--- config.mk ---
export PLATFORM = ihp-sg13g2
export DESIGN_NAME = hit_scorer
export DESIGN_NICKNAME = d
export VERILOG_FILES = /design/src/rtl/hit_scorer.sv
export SDC_FILE = /design/constraint.sdc
export NUM_CORES = 1
export LEC_CHECK = 0
export BUFFER_PORTS_ARGS = -buffer_cell sg13g2_buf_2
export CORE_ASPECT_RATIO = 1.4
export CORE_MARGIN = 22
export CORE_UTILIZATION = 40
export CTS_BUF_LIST = sg13g2_buf_4 sg13g2_buf_8
export CTS_CLUSTER_DIAMETER = 30
export DETAILED_ROUTE_END_ITERATION = 8
export SLEW_MARGIN = 20
export SYNTH_ARGS = -nofsm -noshare
export SYNTH_HDL_FRONTEND = slang
export SYNTH_SLANG_ARGS = --single-unit
--- constraint.sdc ---
create_clock -name clk_i -period 2.3 [get_ports clk_i]
set_input_delay 0 -clock clk_i [delete_from_list [all_inputs] [get_ports clk_i]]
set_output_delay 0 -clock clk_i [all_outputs]
set_load 0.02 [all_outputs]
--- src/rtl/hit_scorer.sv ---
// Scores each lit light exactly once as a hit, miss or wrong press, and keeps the
// saturating score/miss/wrong counters plus the lives counter for the game-over logic.
module hit_scorer #(
    parameter int SCORE_W = 6,
    parameter int LIVES   = 3,
    parameter int LIVES_W = 2
) (
    input  logic               clk_i,
    input  logic               rst_n_i,
    input  logic               clear_i,
    input  logic               enable_i,
    input  logic               use_lives_i,
    input  logic               valid_key_i,
    input  logic [3:0]         key_i,
    input  logic [8:0]         lights_i,
    input  logic [3:0]         light_pos_i,
    output logic [SCORE_W-1:0] score_o,
    output logic [SCORE_W-1:0] misses_o,
    output logic [SCORE_W-1:0] wrong_o,
    output logic [LIVES_W-1:0] lives_left_o,
    output logic               hit_pulse_o,
    output logic               miss_pulse_o,
    output logic               game_over_o
);

    // state      | meaning
    // IDLE       | scoring disabled, counters hold
    // WAIT_LIGHT | no light armed; any key press is a stray (wrong) press
    // ARMED      | a light is lit at armed_pos and not yet resolved
    // RESOLVED   | current light already hit; further presses ignored
    // DONE       | lives exhausted, everything frozen until clear/reset
    typedef enum logic [2:0] {
        IDLE,
        WAIT_LIGHT,
        ARMED,
        RESOLVED,
        DONE
    } state_t;

    localparam logic [SCORE_W-1:0] SCORE_MAX  = {SCORE_W{1'b1}};
    localparam logic [LIVES_W-1:0] LIVES_INIT = LIVES_W'(LIVES);

    state_t               state_q, state_d;
    logic [3:0]           armed_pos_q, armed_pos_d;
    logic [SCORE_W-1:0]   score_q, score_d;
    logic [SCORE_W-1:0]   misses_q, misses_d;
    logic [SCORE_W-1:0]   wrong_q, wrong_d;
    logic [LIVES_W-1:0]   lives_q, lives_d;
    logic                 hit_q, hit_d;
    logic                 miss_q, miss_d;
    logic                 game_over_q, game_over_d;
    logic                 valid_key_q, valid_key_d;
    logic                 lit_q, lit_d;

    logic                 lit;
    logic                 key_edge;
    logic                 on_edge;
    logic                 off_edge;
    logic                 pos_chg;
    logic                 hit_ev;
    logic                 wrong_ev;
    logic                 miss_ev;
    logic [LIVES_W:0]     penalty;
    logic [LIVES_W:0]     lives_ext;

    assign lit      = |lights_i;
    assign key_edge = valid_key_i & ~valid_key_q;
    assign on_edge  = lit & ~lit_q;
    assign off_edge = ~lit & lit_q;
    assign pos_chg  = lit && (light_pos_i != armed_pos_q);

    always_comb begin
        state_d     = state_q;
        armed_pos_d = armed_pos_q;
        score_d     = score_q;
        misses_d    = misses_q;
        wrong_d     = wrong_q;
        lives_d     = lives_q;
        game_over_d = game_over_q;
        valid_key_d = valid_key_i;
        lit_d       = lit;
        hit_ev      = 1'b0;
        wrong_ev    = 1'b0;
        miss_ev     = 1'b0;
        penalty     = '0;
        lives_ext   = {1'b0, lives_q};

        case (state_q)
            IDLE: begin
                if (enable_i) state_d = WAIT_LIGHT;
            end
            WAIT_LIGHT: begin
                if (!enable_i) begin
                    state_d = IDLE;
                end else begin
                    if (on_edge) begin
                        state_d     = ARMED;
                        armed_pos_d = light_pos_i;
                    end
                    wrong_ev = key_edge;
                end
            end
            ARMED: begin
                if (!enable_i) begin
                    state_d = IDLE;
                end else begin
                    // Key is judged against the position armed before this edge,
                    // so a correct press coinciding with the light going off still hits.
                    hit_ev   = key_edge && (key_i == armed_pos_q);
                    wrong_ev = key_edge && !hit_ev;
                    miss_ev  = !hit_ev && (off_edge || pos_chg);
                    if (off_edge) begin
                        state_d = WAIT_LIGHT;
                    end else if (pos_chg) begin
                        armed_pos_d = light_pos_i;
                    end else if (hit_ev) begin
                        state_d = RESOLVED;
                    end
                end
            end
            RESOLVED: begin
                if (!enable_i) begin
                    state_d = IDLE;
                end else if (off_edge) begin
                    state_d = WAIT_LIGHT;
                end else if (pos_chg) begin
                    state_d     = ARMED;
                    armed_pos_d = light_pos_i;
                end
            end
            DONE: begin
            end
            default: state_d = IDLE;
        endcase

        if (hit_ev && (score_q != SCORE_MAX))    score_d  = score_q + 1'b1;
        if (wrong_ev && (wrong_q != SCORE_MAX))  wrong_d  = wrong_q + 1'b1;
        if (miss_ev && (misses_q != SCORE_MAX))  misses_d = misses_q + 1'b1;

        penalty = (LIVES_W+1)'(wrong_ev) + (LIVES_W+1)'(miss_ev);
        if (use_lives_i && (penalty != '0)) begin
            if (lives_ext > penalty) begin
                lives_d = LIVES_W'(lives_ext - penalty);
            end else begin
                lives_d     = '0;
                game_over_d = 1'b1;
                state_d     = DONE;
            end
        end

        hit_d  = hit_ev;
        miss_d = wrong_ev | miss_ev;

        if (clear_i) begin
            state_d     = IDLE;
            armed_pos_d = '0;
            score_d     = '0;
            misses_d    = '0;
            wrong_d     = '0;
            lives_d     = LIVES_INIT;
            game_over_d = 1'b0;
            hit_d       = 1'b0;
            miss_d      = 1'b0;
            valid_key_d = 1'b0;
            lit_d       = 1'b0;
        end
    end

    always_ff @(posedge clk_i or negedge rst_n_i) begin
        if (!rst_n_i) begin
            state_q     <= IDLE;
            armed_pos_q <= '0;
            score_q     <= '0;
            misses_q    <= '0;
            wrong_q     <= '0;
            lives_q     <= LIVES_INIT;
            game_over_q <= 1'b0;
            hit_q       <= 1'b0;
            miss_q      <= 1'b0;
            valid_key_q <= 1'b0;
            lit_q       <= 1'b0;
        end else begin
            state_q     <= state_d;
            armed_pos_q <= armed_pos_d;
            score_q     <= score_d;
            misses_q    <= misses_d;
            wrong_q     <= wrong_d;
            lives_q     <= lives_d;
            game_over_q <= game_over_d;
            hit_q       <= hit_d;
            miss_q      <= miss_d;
            valid_key_q <= valid_key_d;
            lit_q       <= lit_d;
        end
    end

    assign score_o      = score_q;
    assign misses_o     = misses_q;
    assign wrong_o      = wrong_q;
    assign lives_left_o = lives_q;
    assign hit_pulse_o  = hit_q;
    assign miss_pulse_o = miss_q;
    assign game_over_o  = game_over_q;

endmodule
Word level (Yosys, flattened, before mapping)
Cells that the tools add are included.

Register bits: 32. Bits in latches: 0. Bits in writable memories: 0. Bits in read-only memories: 0. Word-level logic and storage cells: 104. Memories: 0.

Add/sub/neg operators: 5. $mul: 0. Div/mod/pow operators: 0. $lt $le $gt $ge: 1. Eq/ne operators: 15. Shifts and indexed selects: 0. Muxes and demuxes: 44. Bitwise operators: 7. Reductions and logical operators: 21.

Operators with widths (count): $mux W3 (13); $mux W6 (6); $mux W4 (6); $add A6 B1 Y6 const B (3); $ne A6 B6 Y1 const B (3); $pmux W3 S5 (1); $mux W1 (13); $ne A3 B3 Y1 const B (3); $reduce_or A9 Y1 (1); $logic_and A1 B1 Y1 (8); $pmux W4 S2 (1); $reduce_bool A2 Y1 (4); $eq A3 B2 Y1 const B (2); $mux W2 (3); $ne A3 B1 Y1 const B (2); $reduce_and A6 Y1 (1); $reduce_bool A3 Y1 (2); $eq A4 B4 Y1 (1); $ne A4 B4 Y1 (1); $and A1 B1 Y1 (3); $eq A3 B1 Y1 const B (1); $eq A3 B3 Y1 const B (1); $logic_not A3 Y1 (1); $not A1 Y1 (3); 10 further kinds (10).

Logic depth before layout (Yosys ltp)
Gate-level depths: netlist of run 1.

Depth in word-level cells: 12. Mapped depth: 8. Depth with buffers taken out: 6.

Worst setup path after synthesis of run 1
OpenSTA, ideal clock, no wires.

Path type: reg2reg. Start point: register state_q[1]. End point: register misses_q[2], in the netlist misses_o[2]. Setup time: 0.138 ns. Data arrival time: 1.056 ns. Slack: 1.106 ns. Stages on the path, launching flop included: 9. Cells stage by stage: dfrbpq_1 > nor2b_1 > nand2_1 > a21oi_1 > and2_1 > buf_8 > buf_16 > nand3_1 > a221oi_1.

Cells in the longest elaborated chain, start to end: 4.

Ends and longest elaborated chain: start, declared (line 43) `state_t state_q, state_d;`; start signal, assigned (line 183) `state_q <= state_d;`; $eq A3 B2 Y1 (line 88) `case (state_q)`; $mux W1 (line 88); $logic_and A1 B1 Y1 (line 138) `if (miss_ev && (misses_q != SCORE_MAX)) misses_d = misses_q + 1'b1;`; $reduce_bool A2 Y1 (no line); end signal, assigned (line 186) `misses_q <= misses_d;`; end, declared (line 46) `logic [SCORE_W-1:0] misses_q, misses_d;`.

Every way passes these cells. A chain may end at the register's enable or synchronous reset.

Worst setup path in the final report of run 1
Start point: input valid_key_i. End point: register wrong_q[2], in the netlist wrong_o[2].

Cells in the longest elaborated chain, start to end: 8. Elaborated cells on any way between the ends: 9.

Ends and longest elaborated chain: start, declared (line 13) `input logic valid_key_i,`; $and A1 B1 Y1 * (line 67) `assign key_edge = valid_key_i & ~valid_key_q;`; $logic_and A1 B1 Y1 (line 109) `hit_ev = key_edge && (key_i == armed_pos_q);`; $logic_not A1 Y1 (line 110) `wrong_ev = key_edge && !hit_ev;`; $logic_and A1 B1 Y1 (line 110); $mux W1 (line 104) `if (!enable_i) begin`; $pmux W1 S2 * (line 88); $logic_and A1 B1 Y1 * (line 137) `if (wrong_ev && (wrong_q != SCORE_MAX)) wrong_d = wrong_q + 1'b1;`; $reduce_bool A2 Y1 (no line) *; end signal, assigned (line 187) `wrong_q <= wrong_d;`; end, declared (line 47) `logic [SCORE_W-1:0] wrong_q, wrong_d;`.

Every way passes the cells marked *; elsewhere a longest branch is shown, timed or not.

==> results of run 1 <==
metal layers:
layer,GRT usage,part of all wire,vias up
Metal5,0,0,-
Metal4,0,0.020,0
Metal3,0.06764,0.39,21
Metal2,0.1340,0.59,703
Metal1,-,-,860
where the power goes:
group	internal [mW]	switching [mW]
sequential	0.759	0.00399
combinational	0.0329	0.0359
clock	0.143	0.124
stage by stage:
stage | power (mW) | setup slack [ps]
after floorplan | 0.8021 | 1106
after global placement | 0.8319 | 944.6
after detailed placement | 0.8325 | 865.5
after CTS | 1.107 | 836.3
after global routing | 1.132 | 688.7
final | 1.098 | 818.9
state kept, by name (all words and copies together) (netlist names), 2 cells and up:
| name | count |
|---|---|
| lives_left_o | 2 |
| score_o | 6 |
| wrong_o | 6 |
| state_q | 3 |
| misses_o | 6 |
| armed_pos_q | 4 |
cell usage after synthesis:
master    instances
a21o_1            1
a21oi_1          21
a221oi_1          1
a22oi_1           3
and2_1            6
and3_1            4
and4_1            6
buf_1             3
buf_16            1
buf_2             1
buf_8             1
dfrbpq_1         32
inv_1            12
mux2_2            2
nand2_1          12
nand2b_1          8
nand3_1           9
nand3b_1          1
nand4_1           7
nor2_1           23
nor2b_1           7
nor3_1            9
nor3_2            1
nor4_1            3
nor4_2            4
o21ai_1           7
or2_1             1
xnor2_1           6
xor2_1            9
cells in the final DEF, fill, tap and decap left out, types with 8 or more instances in the layout:
cell type  synthesis  layout
a21oi_1           21      21
buf_1              3       9
buf_2              1      45
buf_4              0       9
dfrbpq_1          32      32
inv_1             12      12
nand2_1           12      12
nand2b_1           8       8
nand3_1            9       9
nor2_1            23      23
nor3_1             9       9
xor2_1             9       9
timing repair:
item | in CTS | in global routing
endpoints found under the hold margin | 15 | 0
setup endpoints to repair | 0 | 0
hold buffers | 7 | 0
layout make-up:
type	count	area [sq um]	area share
flip-flops and latches	32	1568	0.4017
repair buffers	61	587.9	0.1506
clock buffers	9	130.6	0.03347
multi-input cells	151	1551	0.3975
inverters	12	65.32	0.01674
kinds of logic after synthesis:
logic type,count (synthesis),share of synthesized area
DFF,32,0.4774
xor gates and xnor gates,15,0.06630
and+or+nand+nor,101,0.2984
AOI/OAI and AO/OA,33,0.09555
buffers and inverters,18,0.05028
muxes,2,0.01216
worst max-delay path, delay by kind of cell:
family	cells	cell delay (ps)
AND/OR/NAND/NOR	4	550
XOR/XNOR	1	140
AO/OA/AOI/OAI	1	270
buffers and inverters	3	620
final timing paths:
path | endpoint | slack, ps | cells after the start
min in group asynchronous | misses_o[0] | 370 | 2
max in group asynchronous | score_o[0] | 1420 | 4
worst max register to register | wrong_o[2] | 830 | 7
worst max-delay path | wrong_o[2] | 820 | 9
worst min-delay path | lives_left_o[1] | 30 | 3
worst min register to register | score_o[5] | 320 | 2
==> results.cfg, run 1 <==
[run_status]
status = completed

[worst_setup_path]
critPathMaxFanout = 6
critPathMaxStageDelay_ps = 340
cp_data_arrival_time_ps = 1580
r2r_start = state_q[1]
critPathKind = in2reg
crit_chain = dlygate4sd3_1 -> buf_2 -> nor2b_1 -> nand3_1 -> o21ai_1 -> buf_1 -> nand4_1 -> xor2_1 -> nor2_1
slowest_stage = dlygate4sd3_1
cp.required_ps = 2400
critPathLaunchType = input port
endpoint_kind = flip-flop
crit_start = valid_key_i

[global_route]
grt_overflow_total = 0
grt_pass1_wl_microns = 9720
grt_max_degree = 9
grt_util_all_layers = 0.04869
antenna_found_initial = 0
grt_pass1_vias = 1578

[floorplanning]
design.core.area_sq_um = 8078
ios = 46
rows = 28
die_x_microns = 120.6
die_h_microns = 151.2
die_area_sq_um = 18230
initial_core_util = 0.4066
taps = 0

[synth]
ys_seq_area_frac = 0.4774
synth_area_leaders = dfrbpq_1 48%, a21oi_1 5.8%, nor2_1 5.1%
yosysTopAreaCell = dfrbpq_1
ys_seq_elements = 32
synth_top_area_frac = 0.4774
yosys_warnings = 1
syn_inst = 201
synth_nets = 224
synth_area_sq_um = 3284
ys_types = 29
synth.avg_cell_area_sq_um = 16.34

[placed_design]
port_buffers = 45
dp_hpwl_microns = 4904
placed_cell_area_sq_um = 3658
gp_routability_congestion = 0.4927
dpl.cell_count = 249

[clock_network]
numCtsBuffers = 9
clockRootBuffer = buf_4
htree_levels = 3
clk_pin_slew_ps = 40
clock_path_buffers = 2
cts_num_sinks = 32
post-cts-setup-buffers = 0
cts_tree = done
cts_resized = 0
insertion_delay_ps = 220

[timing]
fmax_mhz = 675.2
max_slew_margin = 0.8670
skew_ps = 4.122
whs_ps = 26.71
setup_viol = 0
drv_slew = 0
drv_fanout = 0
tightest_slew_ps = 333.4
rsz0062_at_grt = false
tns_ps = 0
final.min_clock_period_ps = 1481
hold_violations = 0
fin_crit_sh = 0.6440

[routing]
routed_wl_microns = 6184
vias = 1584
antenna_left = 0
wl_per_cell_microns = 23.34
route.metal4.wl_microns = 124
route.detailed.vias_per_inst = 5.977
drc = 0
dr.pass1.iters = 4
wl_metal3_microns = 2389
drt_iter0_markers = 75
wl_metal2_microns = 3670

[layout]
final_cells = 265
drive_above_1_share = 0.2302
final_core_util = 0.4832
num_antenna_cells = 0
nFillCells = 485
fin_nets = 290
area_growth_pct = 18.84
fin_area_sq_um = 3903

[worst_hold_path]
worstHoldStart = use_lives_i
hp-class = in2reg

[power_and_ir_drop]
p_per_area_nw_per_um2 = 281.4
peakVddDrop_uv = 1667
power_leakage_nw = 278.0

[flow_run]
max-cap-violations = 0
(Power assumes the default switching activity.)
==> run 2: changes to the inputs <==
==> constraint.sdc (replaced) <==
create_clock -name clk_i -period 1.49 [get_ports clk_i]
set_input_delay 0 -clock clk_i [delete_from_list [all_inputs] [get_ports clk_i]]
set_output_delay 0 -clock clk_i [all_outputs]
set_load 0.02 [all_outputs]
==> results.cfg, run 2 (synthesis gave the netlist of run 1 again) <==
[layout]
final_core_util = 0.4874
area_growth_pct = 19.89
final_cell_mix = 46 x buf_2, 32 x dfrbpq_1, 23 x nor2_1
fin_nets = 293
drive_above_1_share = 0.2351
final_common_cell = buf_2
nFillCells = 500
num_antenna_cells = 0

[floorplanning]
die_x_microns = 120.6
taps = 0
ios = 46
design.core.area_sq_um = 8078
die_area_sq_um = 18230
rows = 28
die_h_microns = 151.2
initial_core_util = 0.4066

[timing]
fin_crit_sh = 0.9226
drv_slew = 0
skew_ps = 3.132
setup_viol = 0
rsz0062_at_grt = false
tightest_slew_ps = 330.0
tns_ps = 0
final.min_clock_period_ps = 1375
fmax_mhz = 727.5
drv_fanout = 0
max_slew_margin = 0.8684
hold_violations = 0

[placed_design]
dp_hpwl_microns = 5135
port_buffers = 45
gp_routability_congestion = 0.4851

[global_route]
grt_pass1_wl_microns = 9849
grt_max_degree = 9
gr-usage-metal4 = 0
grt_pass1_vias = 1553
grtUsagemetal2 = 0.1361
grtUsagemetal3 = 0.06884
grt_overflow_total = 0
grt_util_all_layers = 0.04948
top_usage_layer = Metal2
antenna_found_initial = 0

[worst_setup_path]
slowest_stage = o21ai_1
rr_worst_depth = 7
reg2reg_to = wrong_o[1]
r2r_start = state_q[1]
endpoint_kind = flip-flop
critPathMaxStageDelay_ps = 280
critPathMaxFanout = 7
critPathLaunchType = flip-flop
crit_top_cell = nand3_1
critPathKind = reg2reg
cp_data_arrival_time_ps = 1470
reg2reg_slack_ps = 120
critPathBufInv = 1
crit_family = simple AND/OR/NAND/NOR gates
crit_chain = nor2b_1 -> nand3_1 -> o21ai_1 -> buf_1 -> nand3_1 -> xor2_1 -> nor2_1
cp.required_ps = 1590

[clock_network]
cts_tree = done
clock_path_buffers = 2
clk_pin_slew_ps = 40
cts_num_sinks = 32
htree_levels = 3
post-cts-setup-buffers = 0
insertion_delay_ps = 220
numCtsBuffers = 9
clockRootBuffer = buf_4

[power_and_ir_drop]
peakVddDrop_uv = 3710
p_per_area_nw_per_um2 = 431.2
power_leakage_nw = 272.1

[worst_hold_path]
worstHoldStart = enable_i
hold_depth = 4
hp-class = in2reg
hold_end = state_q[0]

[routing]
dr.pass1.iters = 4
antenna_left = 0
vias = 1568
drc = 0
drt_iter0_markers = 84
routed_wl_microns = 6318
wl_per_cell_microns = 23.57
route.detailed.vias_per_inst = 5.851

[flow_run]
max-cap-violations = 0

[run_status]
status = completed
run 2: cell types whose count changed in the layout (fill, tap and decap cells not counted):
cell / before / now
dlygate4sd3_1: 7 / 8
buf_2: 45 / 46
and2_2: 0 / 1
and2_1: 6 / 5
buf_1: 9 / 10
run 2: layout make-up:
class / instances / area (sq um) / area share
clock buffers: 9 / 130.6 / 0.03318
repair buffers: 64 / 620.5 / 0.1576
multi-input cells: 151 / 1553 / 0.3945
inverters: 12 / 65.32 / 0.01659
flip-flops and latches: 32 / 1568 / 0.3982
run 2: report_power, final:
part	total, mW	switching [mW]	internal (mW)
Combinational	0.109	0.0564	0.0531
Sequential	1.18	0.00641	1.17
Clock	0.411	0.191	0.220
Total	1.70	0.253	1.44
run 2: worst max path at each step:
stage               start  slack [ps]  depth (start not counted)           to
6_report       state_q[1]         120                          7   wrong_o[1]
3_5_place_dp   state_q[1]         130                          7  misses_o[4]
5_1_grt        state_q[1]         0.9                          7   wrong_o[1]
4_1_cts        state_q[1]         110                          7  misses_o[4]
3_3_place_gp   state_q[1]         170                          7  misses_o[4]
2_1_floorplan  state_q[1]         300                          8  misses_o[2]
run 2: through the flow:
step	area, sq um	instances	setup slack [ps]	hold WS, ps	power (mW)
2_1_floorplan	3284	201	296.2	90.13	1.238
3_3_place_gp	3674	251	174.4	174.1	1.285
3_5_place_dp	3674	251	134.1	179.0	1.287
4_1_cts	3919	267	113.1	4.017	1.708
5_1_grt	3937	268	0.8692	110.2	1.753
6_report	3937	268	115.4	106.0	1.698
run 2: timing repair:
item	in CTS	in global routing
gates resized for setup	0	1
endpoints found under the hold margin	8	2
hold buffers	7	1
setup endpoints to repair	0	3
run 2: tightest hold or removal path, delay by kind of cell:
family                 cells  cell delay, ps
buffers and inverters      1              60
and+or+nand+nor            3             230
run 2: per-layer routing:
metal | up-vias | wire (microns)
Metal2 | 683 | 3772
Metal4 | 2 | 104
Metal3 | 20 | 2407
Metal1 | 863 | -
Metal5 | - | 34
==> run 3: changes to the inputs <==
--- a/config.mk
+++ b/config.mk
@@ -5,6 +5,7 @@
 export SDC_FILE = /design/constraint.sdc
 export NUM_CORES = 1
 export LEC_CHECK = 0
+export ABC_CLOCK_PERIOD_IN_PS = 1490
 export BUFFER_PORTS_ARGS = -buffer_cell sg13g2_buf_2
 export CORE_ASPECT_RATIO = 1.4
 export CORE_MARGIN = 22
@@ -12,6 +13,8 @@
 export CTS_BUF_LIST = sg13g2_buf_4 sg13g2_buf_8
 export CTS_CLUSTER_DIAMETER = 30
 export DETAILED_ROUTE_END_ITERATION = 8
+export HOLD_SLACK_MARGIN = 0.15
+export PLACE_DENSITY = 0.73
 export SLEW_MARGIN = 20
 export SYNTH_ARGS = -nofsm -noshare
 export SYNTH_HDL_FRONTEND = slang
==> results.cfg, run 3 (synthesis gave the netlist of run 1 again) <==
[layout]
area_growth_pct = 21.33
num_antenna_cells = 0
final_cell_mix = 46 x buf_2, 32 x dfrbpq_1, 23 x nor2_1
final_core_util = 0.4933
drive_above_1_share = 0.2288
final_cells = 271
final_common_cell = buf_2
fin_nets = 296

[worst_setup_path]
critPathBufInv = 1
critPathMaxFanout = 8
critPathLaunchType = flip-flop
endpoint_kind = flip-flop
cp_data_arrival_time_ps = 1500
slowest_stage = dfrbpq_1
critPathKind = reg2reg
crit_chain = nor2b_1 -> nand2_1 -> a21oi_1 -> and2_1 -> buf_2 -> and4_1 -> nor3_1
rr_worst_depth = 7
cp.required_ps = 1590
crit_family = simple AND/OR/NAND/NOR gates
critPathMaxStageDelay_ps = 240
crit_cells = 7

[timing]
rsz0062_at_grt = false
tns_ps = 0
drv_slew = 0
final.min_clock_period_ps = 1396
setup_viol = 0
fin_crit_sh = 0.9371
hold_violations = 0
drv_fanout = 0
fmax_mhz = 716.2
tightest_slew_ps = 332.3
max_slew_margin = 0.8675
skew_ps = 4.291

[routing]
drc = 0
wl_per_cell_microns = 24.07
routed_wl_microns = 6523
route.detailed.vias_per_inst = 5.812
dr.pass1.iters = 4
antenna_left = 0
drt_iter0_markers = 98
vias = 1575

[floorplanning]
die_area_sq_um = 18230
die_x_microns = 120.6
initial_core_util = 0.4066
taps = 0
die_h_microns = 151.2
rows = 28
design.core.area_sq_um = 8078
ios = 46

[global_route]
grt_util_all_layers = 0.05149
antenna_found_initial = 0
grt_pass1_wl_microns = 10210
grt_max_degree = 9
grt_pass1_vias = 1629
grt_overflow_total = 0

[clock_network]
cts_resized = 0
cts_tree = done
insertion_delay_ps = 220
numCtsBuffers = 9
htree_levels = 3
cts_num_sinks = 32
clk_pin_slew_ps = 40
clock_path_buffers = 2
post-cts-setup-buffers = 0
holdBufCountCts = 11
clockRootBuffer = buf_4

[placed_design]
dp_hpwl_microns = 5137
dpl.cell_count = 251
gp_routability_congestion = 0.4918
port_buffers = 45

[power_and_ir_drop]
peakVddDrop_uv = 4026
p_per_area_nw_per_um2 = 427.5
total_power_mw = 1.703
power_leakage_nw = 270.8

[worst_hold_path]
hold_depth = 6
hp-class = in2reg

[run_status]
status = completed

[flow_run]
max-cap-violations = 0
run 3: layout make-up:
type / instances / area (sq um)
clock buffer: 9 / 130.6
inverter: 12 / 65.32
sequential: 32 / 1568
fill: 502 / 4093
timing repair buffer: 67 / 669.5
multi-input combinational: 151 / 1551
run 3: layer usage:
layer   routed length, microns  vias up  track usage
Metal5                       0        -            0
Metal4                      59        0            0
Metal3                    2450       17      0.06984
Metal2                    4013      690       0.1439
Metal1                       -      868            -
run 3: path summary, 6_finish.rpt:
path | from | to | slack [ps]
max in group asynchronous | rst_n_i | misses_o[5] | 800
min in group asynchronous | rst_n_i | misses_o[1] | 390
hold reg to reg | misses_o[2] | misses_o[2] | 310
setup reg to reg | state_q[1] | misses_o[4] | 90
setup / recovery | state_q[1] | misses_o[4] | 90
hold / removal | key_i[2] | score_o[1] | 220
run 3: report_power, final:
group	total [mW]	switching, mW	internal, mW
registers	1.18	0.00649	1.17
clock network	0.413	0.193	0.220
logic	0.112	0.0564	0.0559
total	1.70	0.256	1.45
run 3: tightest hold or removal path: stages:
cell and delay [ps]:
buf_2 60, xnor2_1 80, nand4_1 80, nor4_2 80
xnor2_1 80, nor2_1 30
run 3: through the flow:
step,cell area [sq um],setup slack [ps],hold WS (ps)
4_1_cts,3984,95.17,208.3
3_5_place_dp,3674,103.6,173.0
5_1_grt,3984,2.879,253.9
3_3_place_gp,3674,160.8,165.1
6_report,3984,93.69,219.1
2_1_floorplan,3284,296.2,90.13
